File: src/rtl/div_pkg.sv
// Shared types and helpers for the multi-cycle restoring divider.
package div_pkg;

  typedef enum logic [1:0] {IDLE, CALC, FIX, DONE} div_state_t;

  localparam int DIV_WIDTH = 32;

  // Iteration counter width; it only ever needs to reach WIDTH-1.
  function automatic int cnt_w(input int w);
    return (w > 1) ? $clog2(w) : 1;
  endfunction

endpackage

File: src/rtl/adder_sub.sv
// Ripple-free adder/subtractor: op_in=1 computes a_in - b_in, cb_out is carry (1 = no borrow).
module adder_sub #(
  parameter int WIDTH = 33
) (
  input  logic [WIDTH-1:0] a_in,
  input  logic [WIDTH-1:0] b_in,
  input  logic             op_in,
  output logic [WIDTH-1:0] sum_out,
  output logic             cb_out
);

  logic [WIDTH-1:0] b_eff;

  assign b_eff = b_in ^ {WIDTH{op_in}};
  assign {cb_out, sum_out} = {1'b0, a_in} + {1'b0, b_eff} + {{WIDTH{1'b0}}, op_in};

endmodule

File: src/rtl/div_unit.sv
// Restoring shift-subtract divider for DIV/DIVU: one quotient bit per cycle,
// operands held as magnitudes, sign fix-up applied in a single FIX cycle.
import div_pkg::*;

module div_unit #(
  parameter int WIDTH = DIV_WIDTH
) (
  input  logic             clock_in,
  input  logic             reset_in,
  input  logic             start_in,
  input  logic             signed_in,
  input  logic [WIDTH-1:0] dividend_in,
  input  logic [WIDTH-1:0] divisor_in,
  output logic             busy_out,
  output logic             done_out,
  output logic [WIDTH-1:0] quotient_out,
  output logic [WIDTH-1:0] remainder_out,
  output logic             div0_out
);

  localparam int CW = cnt_w(WIDTH);
  localparam logic [CW-1:0] LAST = CW'(WIDTH - 1);

  div_state_t state, state_nx;

  logic [WIDTH:0]   rem_q;
  logic [WIDTH-1:0] dvd_q, dsr_q;
  logic [CW-1:0]    cnt_q;
  logic             qneg_q, rneg_q, div0_q;

  logic             accept;
  logic [WIDTH:0]   shifted, diff;
  logic             no_borrow;
  logic [WIDTH-1:0] mag_a, mag_b;
  logic             rem_top_unused;

  assign accept   = start_in & (state == IDLE || state == DONE);
  assign busy_out = (state == CALC) || (state == FIX);
  assign done_out = (state == DONE);

  // The most-negative value negates to itself, which read unsigned is 2^(WIDTH-1).
  assign mag_a = (signed_in & dividend_in[WIDTH-1]) ? -dividend_in : dividend_in;
  assign mag_b = (signed_in & divisor_in[WIDTH-1])  ? -divisor_in  : divisor_in;

  assign shifted        = {rem_q[WIDTH-1:0], dvd_q[WIDTH-1]};
  assign rem_top_unused = rem_q[WIDTH];

  adder_sub #(.WIDTH(WIDTH + 1)) u_trial (
    .a_in   (shifted),
    .b_in   ({1'b0, dsr_q}),
    .op_in  (1'b1),
    .sum_out(diff),
    .cb_out (no_borrow)
  );

  always_ff @(posedge clock_in) begin
    if (reset_in) state <= IDLE;
    else          state <= state_nx;
  end

  always_comb begin
    state_nx = state;
    unique case (state)
      IDLE:    if (start_in) state_nx = CALC;
      CALC:    if (cnt_q == LAST) state_nx = FIX;
      FIX:     state_nx = DONE;
      DONE:    state_nx = start_in ? CALC : IDLE;
      default: state_nx = IDLE;
    endcase
  end

  always_ff @(posedge clock_in) begin
    if (reset_in) begin
      rem_q         <= '0;
      dvd_q         <= '0;
      dsr_q         <= '0;
      cnt_q         <= '0;
      qneg_q        <= 1'b0;
      rneg_q        <= 1'b0;
      div0_q        <= 1'b0;
      quotient_out  <= '0;
      remainder_out <= '0;
      div0_out      <= 1'b0;
    end else if (accept) begin
      rem_q  <= '0;
      dvd_q  <= mag_a;
      dsr_q  <= mag_b;
      cnt_q  <= '0;
      qneg_q <= signed_in & (dividend_in[WIDTH-1] ^ divisor_in[WIDTH-1]);
      rneg_q <= signed_in & dividend_in[WIDTH-1];
      div0_q <= (divisor_in == '0);
    end else if (state == CALC) begin
      rem_q <= no_borrow ? diff : shifted;
      dvd_q <= {dvd_q[WIDTH-2:0], no_borrow};
      cnt_q <= cnt_q + CW'(1);
    end else if (state == FIX) begin
      // On divide-by-zero the remainder is |dividend|; re-applying the dividend
      // sign restores the raw operand, so only the quotient fix is suppressed.
      quotient_out  <= (qneg_q & ~div0_q) ? -dvd_q : dvd_q;
      remainder_out <= rneg_q ? -rem_q[WIDTH-1:0] : rem_q[WIDTH-1:0];
      div0_out      <= div0_q;
    end
  end

endmodule

File: config.mk
export PLATFORM = ihp-sg13g2
export DESIGN_NAME = div_unit
export DESIGN_NICKNAME = d
export VERILOG_FILES = /design/src/rtl/div_pkg.sv /design/src/rtl/adder_sub.sv /design/src/rtl/div_unit.sv
export SDC_FILE = /design/constraint.sdc
export NUM_CORES = 1
export LEC_CHECK = 0
export ABC_AREA = 0
export BUFFER_PORTS_ARGS = -buffer_cell sg13g2_buf_2
export CAP_MARGIN = 15
export CORE_AREA = 35 35 226 229
export DETAILED_ROUTE_END_ITERATION = 12
export DIE_AREA = 0 0 261 264
export GPL_ROUTABILITY_DRIVEN = 0
export PLACE_DENSITY = 0.87
export SLEW_MARGIN = 0
export SYNTH_ARGS = -nofsm -noshare
export SYNTH_HDL_FRONTEND = slang
export SYNTH_SLANG_ARGS = --single-unit
File: constraint.sdc
create_clock -name clock_in -period 2.6 [get_ports clock_in]
set_input_delay 0.13 -clock clock_in [delete_from_list [all_inputs] [get_ports clock_in]]
set_output_delay 0.13 -clock clock_in [all_outputs]
set_load 0.005 [all_outputs]
==> flow_summary.ini, run 1 <==
[outcome]
status = complete, but fails checks
failed_checks = max-fanout violations

[die]
ios = 135
well_tap_count = 0
coreArea_um2 = 36000
die_x_um = 261
die_y_um = 264
die_area_um2 = 68900
num_rows = 50
initial_utilization_pct = 60.8

[sta]
finalSetupViolCount = 0
fmax_mhz = 398
max_slew_margin_pct = 80.4
finalClockSkew_ns = 0.00721
hold_violations = 0
tns_ns = 0
final.min_clock_period_ns = 2.51
drv_slew = 0
drv_fanout = 1
worst_slew_pin_slew_ns = 0.492
min_period_over_period_pct = 96.5

[place]
postPlaceCellArea_um2 = 24100
dp_hpwl_um = 41500
port_buffers = 134

[synth]
synth_comb_area_leader = simple AND/OR/NAND/NOR gates
yosys-top-cells-area = dfrbpq_1, nor2_1, xnor2_1, o21ai_1, a21oi_1
synth_top_area_share_pct = 38.2
synth.distinct_cells = 32
yosys.area_share.simple_pct = 29.8
yosysTopAreaCell = dfrbpq_1
ys_ff_latch = 171
synth_area_um2 = 21900
ys_seq_area_share_pct = 38.2
synthXorXnorAreaFrac_pct = 11.3
syn_inst = 1617
syn_avg_cell_area_um2 = 13.5
synth_compound_area_share_pct = 13.4
synth_mux_area_share_pct = 0.663
ys_warn_count = 1

[detailed_routing]
route.detailed.drc = 0
wl_metal4_um = 3200
avgViaCountPerCell = 6.07
wirelength_um = 52400
drt-initial-drc-count = 735
num_vias = 12000
dr.pass1.iters = 5
wl_metal3_um = 23000
wl_metal2_um = 26100
avgRoutedWirePerCell_um = 26.5
drtAntennaViolNets = 0

[worst_setup_path]
crit_fanout = 5
required_ns = 2.85
cp_data_arrival_time_ns = 2.76
critical-path-slowest-cell = dlygate4sd3_1
critical_path_class = primary input to flop
cp-end-kind = flop
worstSetupStartpointType = primary input
worstPathCellList = dlygate4sd3_1 > buf_2 > nor4_2 > and4_1 > nand4_1 > nor4_2 > nand4_1 > buf_4 > nor4_2 > and2_1 > nand3b_1 > o21ai_1 > dlygate4sd3_1
slowest_delay_ns = 0.41
crit_top_cell = nor4_2

[global_routing]
grt_util_all_layers_pct = 9.75
grt_max_degree = 17
grt_pass1_wl_um = 79300
grt_pass1_vias = 11400
overflow = 0
grt_antenna_before_repair = 0

[power]
leakage_uw = 0.779
p_per_area_nw_per_um2 = 328
power_uw = 8520
peakVddDrop_v = 0.00910

[cells_and_area]
design_area_um2 = 26000
final_common_cell = nor2_1
nNetsFinal = 2039
antenna_cells_inserted = 0
area_delta_synth_final_pct = 18.6
layout_common_cells = nor2_1, dfrbpq_1, tiehi
nFillCells = 1690
drive_above_1_share_pct = 9.95

[clocking]
cts_sinks = 171
cts_tree = done
cts_resized = 0
cts_root_buffer = buf_8
clockBufferDepth = 3
clk_latency_ns = 0.38
path_clk_slew_ns = 0.03
cts.htree.levels = 5
numCtsBuffers = 49

[run]
cap_viol_max_count = 0

[hold_path]
hp-class = primary input to flop
[per-stage QoR]
stage / setup WS [ns] / hold WS [ns] / instances / utilization, %
after floorplan: 0.539 / 0.236 / 1787 / -
after global placement: 0.382 / 0.275 / 1899 / 66.9
after detailed placement: 0.291 / 0.283 / 1899 / 66.9
after CTS: 0.0908 / 0.00289 / 1976 / 72.0
after global routing: -0.0608 / 0.00735 / 1980 / 72.1
final: 0.0901 / 0.0307 / 1980 / 72.1
[final timing paths]
| path | start | end | slack (ns) | cells after the start |
|---|---|---|---|---|
| max | divisor_in[0] | div0_q$_SDFFE_PP0P_ | 0.09 | 13 |
| max reg2reg | rem_q[16]$_SDFFE_PP0P_ | rem_q[0]$_SDFFE_PP0P_ | 0.22 | 12 |
| min | divisor_in[4] | dsr_q[4]$_SDFFE_PP0P_ | 0.03 | 5 |
| min reg2reg | quotient_out[31]$_SDFFE_PP0P_ | quotient_out[31]$_SDFFE_PP0P_ | 0.29 | 2 |
[synth_stat cells]
cell type,count
nand2b_1,55
dfrbpq_1,171
nor3_2,2
or2_1,19
tiehi,1
nor2b_1,44
nand4_1,23
and2_1,22
and4_1,3
a221oi_1,12
nor2_2,1
a21oi_1,131
nor3_1,85
buf_2,19
xnor2_1,119
or3_1,15
buf_4,11
nand2_1,152
mux2_1,8
a21o_1,11
nand3_1,43
o21ai_1,137
nor4_1,9
buf_1,113
xor2_1,51
nor2_1,252
or4_1,13
and3_1,7
nor4_2,8
inv_1,57
nand3b_1,6
a22oi_1,17
[state kept, by name, summed over array words and instances (netlist names)]
register / count
cnt_q: 5
div0_q: 1
div0_out: 1
qneg_q: 1
state: 2
quotient_out: 32
dsr_q: 32
dvd_q: 32
remainder_out: 32
rem_q: 32
rneg_q: 1
[cells by family after synthesis]
logic type / count (synthesis)
AO/OA/AOI/OAI: 308
XOR/XNOR: 170
buffers and inverters: 200
flip-flops: 171
multiplexers: 8
other: 1
AND/OR/NAND/NOR: 759
[metal layers]
metal	share of wire, %	up-vias	global-route usage, %
Metal1	-	6042	-
Metal2	50	5389	24.3
Metal3	44	571	15.4
Metal4	6.1	10	0.236
Metal5	0.17	-	0
[power by group]
part | switching (µW) | internal (µW) | total (µW)
Combinational | 1110 | 763 | 1870
Clock | 892 | 1840 | 2730
Sequential | 162 | 3760 | 3920
[timing repair]
item | 4_1_cts | 5_1_grt
setup endpoints to repair | 0 | 1
setup buffers | 0 | 4
hold buffers | 17 | 0
endpoints found under the hold margin | 17 | 0
[layout make-up]
cell class,count,area [µm²],area share [%]
Inverter,57,310,1.19
Clock buffer,49,1500,5.79
Timing Repair Buffer,276,2430,9.34
Tie cell,171,1240,4.78
Multi-Input combinational cell,1245,12100,46.4
Clock inverter,11,59.9,0.230
Sequential cell,171,8380,32.2
[worst max-delay path, delay by kind of cell]
kind	cells	cell delay [ns]
AO/OA/AOI/OAI	1	0.14
buffers and inverters	4	1.00
AND/OR/NAND/NOR	8	1.49
No activity file was read; power rests on OpenSTA's default activity.
==> inputs of run 2 (changes only) <==
- REMOVE_ABC_BUFFERS: not set -> 1
==> run 2 against run 1 <==
- the run still ends with max-fanout violations unresolved
- via count rose by 0.52%
- sequential share of layout area is 0.076 points lower
- clock power hardly changed
- non-clock buffer count is 7 higher
- critical path type unchanged
==> flow_summary.ini, run 2 (synthesis results as in run 1) <==
[outcome]
status = complete, but fails checks
failed_checks = max-fanout violations

[sta]
drv_slew = 0
hold_violations = 0
fmax_mhz = 413
drv_fanout = 1
finalClockSkew_ns = 0.00756
finalSetupViolCount = 0
grt_setup_unrepaired = no
worst_slew_pin_slew_ns = 0.431
min_period_over_period_pct = 93.1
max_slew_margin_pct = 82.8
final.min_clock_period_ns = 2.42

[power]
p_sw_uw = 2140
power_uw = 8520
switching_share_pct = 25.2
leakage_uw = 0.776
p_clk_share_pct = 32.2
internal_power_uw = 6370
seqPwrFrac_pct = 45.9
p_per_area_nw_per_um2 = 327
peakVddDrop_v = 0.00664
combPwrFrac_pct = 22.0

[cells_and_area]
layout_common_cells = nor2_1, dfrbpq_1, tiehi
multi_input_area_um2 = 12100
area_delta_synth_final_pct = 18.9
final_common_cell = nor2_1
seqCellArea_um2 = 8380
drive_above_1_share_pct = 10.0
nNetsFinal = 2046
nFillCells = 1677
antenna_cells_inserted = 0
utilization_pct = 72.3

[die]
coreArea_um2 = 36000
ios = 135
well_tap_count = 0
num_rows = 50
die_y_um = 264
initial_utilization_pct = 60.8
die_area_um2 = 68900
die_x_um = 261

[global_routing]
grt_antenna_before_repair = 0
grt_pass1_wl_um = 78700
grt_pass1_vias = 11800
overflow = 0
grt_util_all_layers_pct = 9.54
grt_max_degree = 17

[detailed_routing]
avgRoutedWirePerCell_um = 25.7
num_vias = 12100
drt-initial-drc-count = 914
wirelength_um = 51000
dr.pass1.iters = 5
avgViaCountPerCell = 6.08
route.detailed.drc = 0
drtAntennaViolNets = 0

[place]
port_buffers = 134
dp_hpwl_um = 40000

[worst_setup_path]
cp-end-kind = flop
worstReg2RegEnd = rem_q[21]$_SDFFE_PP0P_
cp-startpoint = divisor_in[0]
crit_fanout = 5
worstSetupStartpointType = primary input
required_ns = 2.86
cp_data_arrival_time_ns = 2.68
rr_worst_depth = 12
rrSetupSlack_ns = 0.20
r2r_start = rem_q[19]$_SDFFE_PP0P_
critical_path_class = primary input to flop
endpoint = div0_q$_SDFFE_PP0P_

[clocking]
cts_root_buffer = buf_8
clockBufferDepth = 3
cts_sinks = 171
cts_tree = done
post-cts-setup-buffer-count = 0
clk_latency_ns = 0.38
cts.htree.levels = 5
path_clk_slew_ns = 0.03
numCtsBuffers = 49

[hold_path]
hp-class = primary input to flop

[run]
cap_viol_max_count = 0
## run 2: worst min path at each step
stage | start | to | depth (start not counted)
global placement | quotient_out[31]$_SDFFE_PP0P_ | quotient_out[31]$_SDFFE_PP0P_ | 2
detailed placement | remainder_out[28]$_SDFFE_PP0P_ | remainder_out[28]$_SDFFE_PP0P_ | 2
global route | dividend_in[20] | dvd_q[20]$_SDFFE_PP0P_ | 4
finish | dividend_in[30] | dvd_q[30]$_SDFFE_PP0P_ | 3
CTS | dividend_in[20] | dvd_q[20]$_SDFFE_PP0P_ | 4
floorplan | reset_in | div0_out$_SDFFE_PP0P_ | 1
## run 2: repair_timing
item                                    4_1_cts  5_1_grt
hold buffers                                 19        0
resized for setup                             0        1
endpoints found under the setup margin        0        4
endpoints found under the hold margin        20        0
## run 2: area by class of cell
cell class                      instances  area share (%)
Tie cell                              171            4.77
Sequential cell                       171            32.2
Clock buffer                           49            5.78
Inverter                               57            1.19
Multi-Input combinational cell       1245            46.4
Clock inverter                         11           0.230
Timing Repair Buffer                  283            9.51
## run 2: per-stage QoR
step                cell area, µm²  hold slack (ns)  TNS, ns  worst slack [ns]  cells
floorplan                    22000            0.183   -28.47            -0.788   1644
global placement             24200            0.274        0             0.277   1908
detailed placement           24200            0.280        0             0.165   1908
CTS                          26000         0.000298        0             0.220   1987
global route                 26000          0.00104        0            0.0298   1987
finish                       26000           0.0213        0             0.180   1987
## run 2: power groups by stage
stage	clock network (µW)	logic, µW	registers [µW]
6_report	2740	1870	3910
3_5_place_dp	0	1780	3930
3_3_place_gp	0	1730	3920
2_1_floorplan	0	1260	3910
5_1_grt	2870	2040	3920
4_1_cts	2750	1820	3900
## run 2: critical path, cell delays in order
cell and delay, ns:
buf_2 0.08, nor4_2 0.20, and4_1 0.25, nand4_1 0.29
nor4_2 0.25, nand4_1 0.33, nor4_2 0.32, and2_1 0.17
nand3b_1 0.15, o21ai_1 0.12, dlygate4sd3_1 0.39
## run 2: metal layers
metal   wire (µm)  part of all wire, %  track usage [%]
Metal5        139                 0.27                0
Metal4       3200                  6.3            0.192
Metal3      22000                   43             14.7
Metal2      25700                   50             24.2
==> inputs of run 3 (changes only) <==
- clock period: 2.6 -> 2.4 ns (I/O delays scaled with it)
==> run 3 against run 2 <==
- the run still ends with max-fanout violations unresolved
- clock power up 8.4%
- die area unchanged
- sequential power up 8.2%
- critical path type is now flop to flop
- critical endpoint is now rem_q[3]$_SDFFE_PP0P_
- largest power group unchanged
==> flow_summary.ini, run 3 (synthesis results as in run 1) <==
[detailed_routing]
drt-initial-drc-count = 906
wl_metal4_um = 4160
avgRoutedWirePerCell_um = 26.1
route.detailed.drc = 0
num_vias = 12300
wl_metal3_um = 22200
drtAntennaViolNets = 0
wirelength_um = 52500
avgViaCountPerCell = 6.12
dr.pass1.iters = 5
wl_metal2_um = 26100

[die]
initial_utilization_pct = 60.8
well_tap_count = 0
num_rows = 50
die_y_um = 264
coreArea_um2 = 36000
die_area_um2 = 68900
die_x_um = 261
ios = 135

[sta]
timing.hold.ws_ns = 0.0301
worst_slew_pin_slew_ns = 0.415
drv_fanout = 1
final.min_clock_period_ns = 2.29
drv_slew = 0
hold_violations = 0
min_period_over_period_pct = 95.3
fmax_mhz = 437
grt_setup_unrepaired = no
finalClockSkew_ns = 0.0157
tns_ns = 0
max_slew_margin_pct = 83.4
finalSetupViolCount = 0

[global_routing]
grt_max_degree = 17
overflow = 0
grt_pass1_vias = 11900
grt_antenna_before_repair = 0
grt_pass1_wl_um = 80000
grt_util_all_layers_pct = 9.76

[hold_path]
min_to = dsr_q[9]$_SDFFE_PP0P_
min_from = divisor_in[9]
whs_path_depth = 4
hp-class = primary input to flop

[worst_setup_path]
rr_worst_depth = 13
worstReg2RegEnd = rem_q[3]$_SDFFE_PP0P_
r2r_start = rem_q[5]$_SDFFE_PP0P_
cp_data_arrival_time_ns = 2.53
required_ns = 2.64
cp-end-kind = flop
worstSetupStartpointType = flop
critical_path_class = flop to flop
crit_fanout = 8
rrSetupSlack_ns = 0.11

[cells_and_area]
nFillCells = 1627
layout_common_cells = nor2_1, dfrbpq_1, tiehi
area_delta_synth_final_pct = 20.4
final_common_cell = nor2_1
antenna_cells_inserted = 0
drive_above_1_share_pct = 10.2
utilization_pct = 73.2
nNetsFinal = 2073

[outcome]
failed_checks = max-fanout violations
status = complete, but fails checks

[power]
seqPwrFrac_pct = 45.4
p_sw_uw = 2350
p_clk_share_pct = 32.0
leakage_uw = 0.768
peakVddDrop_v = 0.00633
p_per_area_nw_per_um2 = 353
switching_share_pct = 25.2
power_uw = 9300
combPwrFrac_pct = 22.6
internal_power_uw = 6950

[clocking]
clk_latency_ns = 0.38
clockBufferDepth = 3
cts_root_buffer = buf_8
path_clk_slew_ns = 0.03
cts_sinks = 171
cts_tree = done
cts.htree.levels = 5
numCtsBuffers = 49

[run]
cap_viol_max_count = 0

[place]
dp_hpwl_um = 40400
port_buffers = 134
-- run 3: what timing repair did --
action                     CTS  global route
hold buffers                28             2
gates resized for setup      0             3
setup endpoints to repair    0            36
hold endpoints to repair    27             2
setup buffers                0             6
-- run 3: worst max-delay path: stages, from the launching register on --
cell and delay, ns:
dfrbpq_1 0.27, nand2b_1 0.15, nand4_1 0.23, a21o_1 0.22
and4_1 0.14, a21o_1 0.16, a21o_1 0.13, a221oi_1 0.16
buf_2 0.14, or2_1 0.10, buf_2 0.14, nand3b_1 0.12
xor2_1 0.11, o21ai_1 0.10
-- run 3: power groups by stage --
stage               combinational [µW]  clock [µW]  sequential (µW)
CTS                               2020        2970             4220
global placement                  1900           0             4250
floorplan                         1360           0             4240
finish                            2100        2970             4230
detailed placement                1970           0             4260
global route                      2290        3120             4250
-- run 3: final cells by class --
type | instances | area (µm²) | share of cell area, %
Clock buffer | 49 | 1500 | 5.70
Clock inverter | 11 | 59.9 | 0.227
Inverter | 57 | 310 | 1.18
Multi-Input combinational cell | 1245 | 12100 | 45.8
Sequential cell | 171 | 8380 | 31.8
Tie cell | 171 | 1240 | 4.70
Timing Repair Buffer | 310 | 2800 | 10.6
-- run 3: how the worst max path moves through the flow --
| stage | startpoint | end | slack (ns) | depth (start not counted) |
|---|---|---|---|---|
| 3_5_place_dp | dividend_in[1] | dvd_q[31]$_SDFFE_PP0P_ | 0.08 | 12 |
| 6_report | rem_q[5]$_SDFFE_PP0P_ | rem_q[3]$_SDFFE_PP0P_ | 0.11 | 13 |
| 3_3_place_gp | dividend_in[1] | dvd_q[31]$_SDFFE_PP0P_ | 0.21 | 12 |
| 4_1_cts | dsr_q[17]$_SDFFE_PP0P_ | rem_q[3]$_SDFFE_PP0P_ | 0.09 | 12 |
| 5_1_grt | rem_q[3]$_SDFFE_PP0P_ | rem_q[23]$_SDFFE_PP0P_ | 0.001 | 12 |
| 2_1_floorplan | state[0]$_SDFFE_PP0P_ | rem_q[23]$_SDFFE_PP0P_ | -0.99 | 7 |
-- run 3: routing by layer --
layer	share of wire [%]	GRT usage [%]
Metal4	7.9	1.02
Metal5	0.21	0
Metal2	50	24.2
Metal3	42	14.9
-- run 3: metrics by stage --
stage / instances / cell area, µm² / setup slack, ns
2_1_floorplan: 1644 / 22000 / -0.988
3_3_place_gp: 1918 / 24200 / 0.206
3_5_place_dp: 1918 / 24200 / 0.0795
4_1_cts: 2006 / 26300 / 0.0890
5_1_grt: 2014 / 26400 / 0.00118
6_report: 2014 / 26400 / 0.112
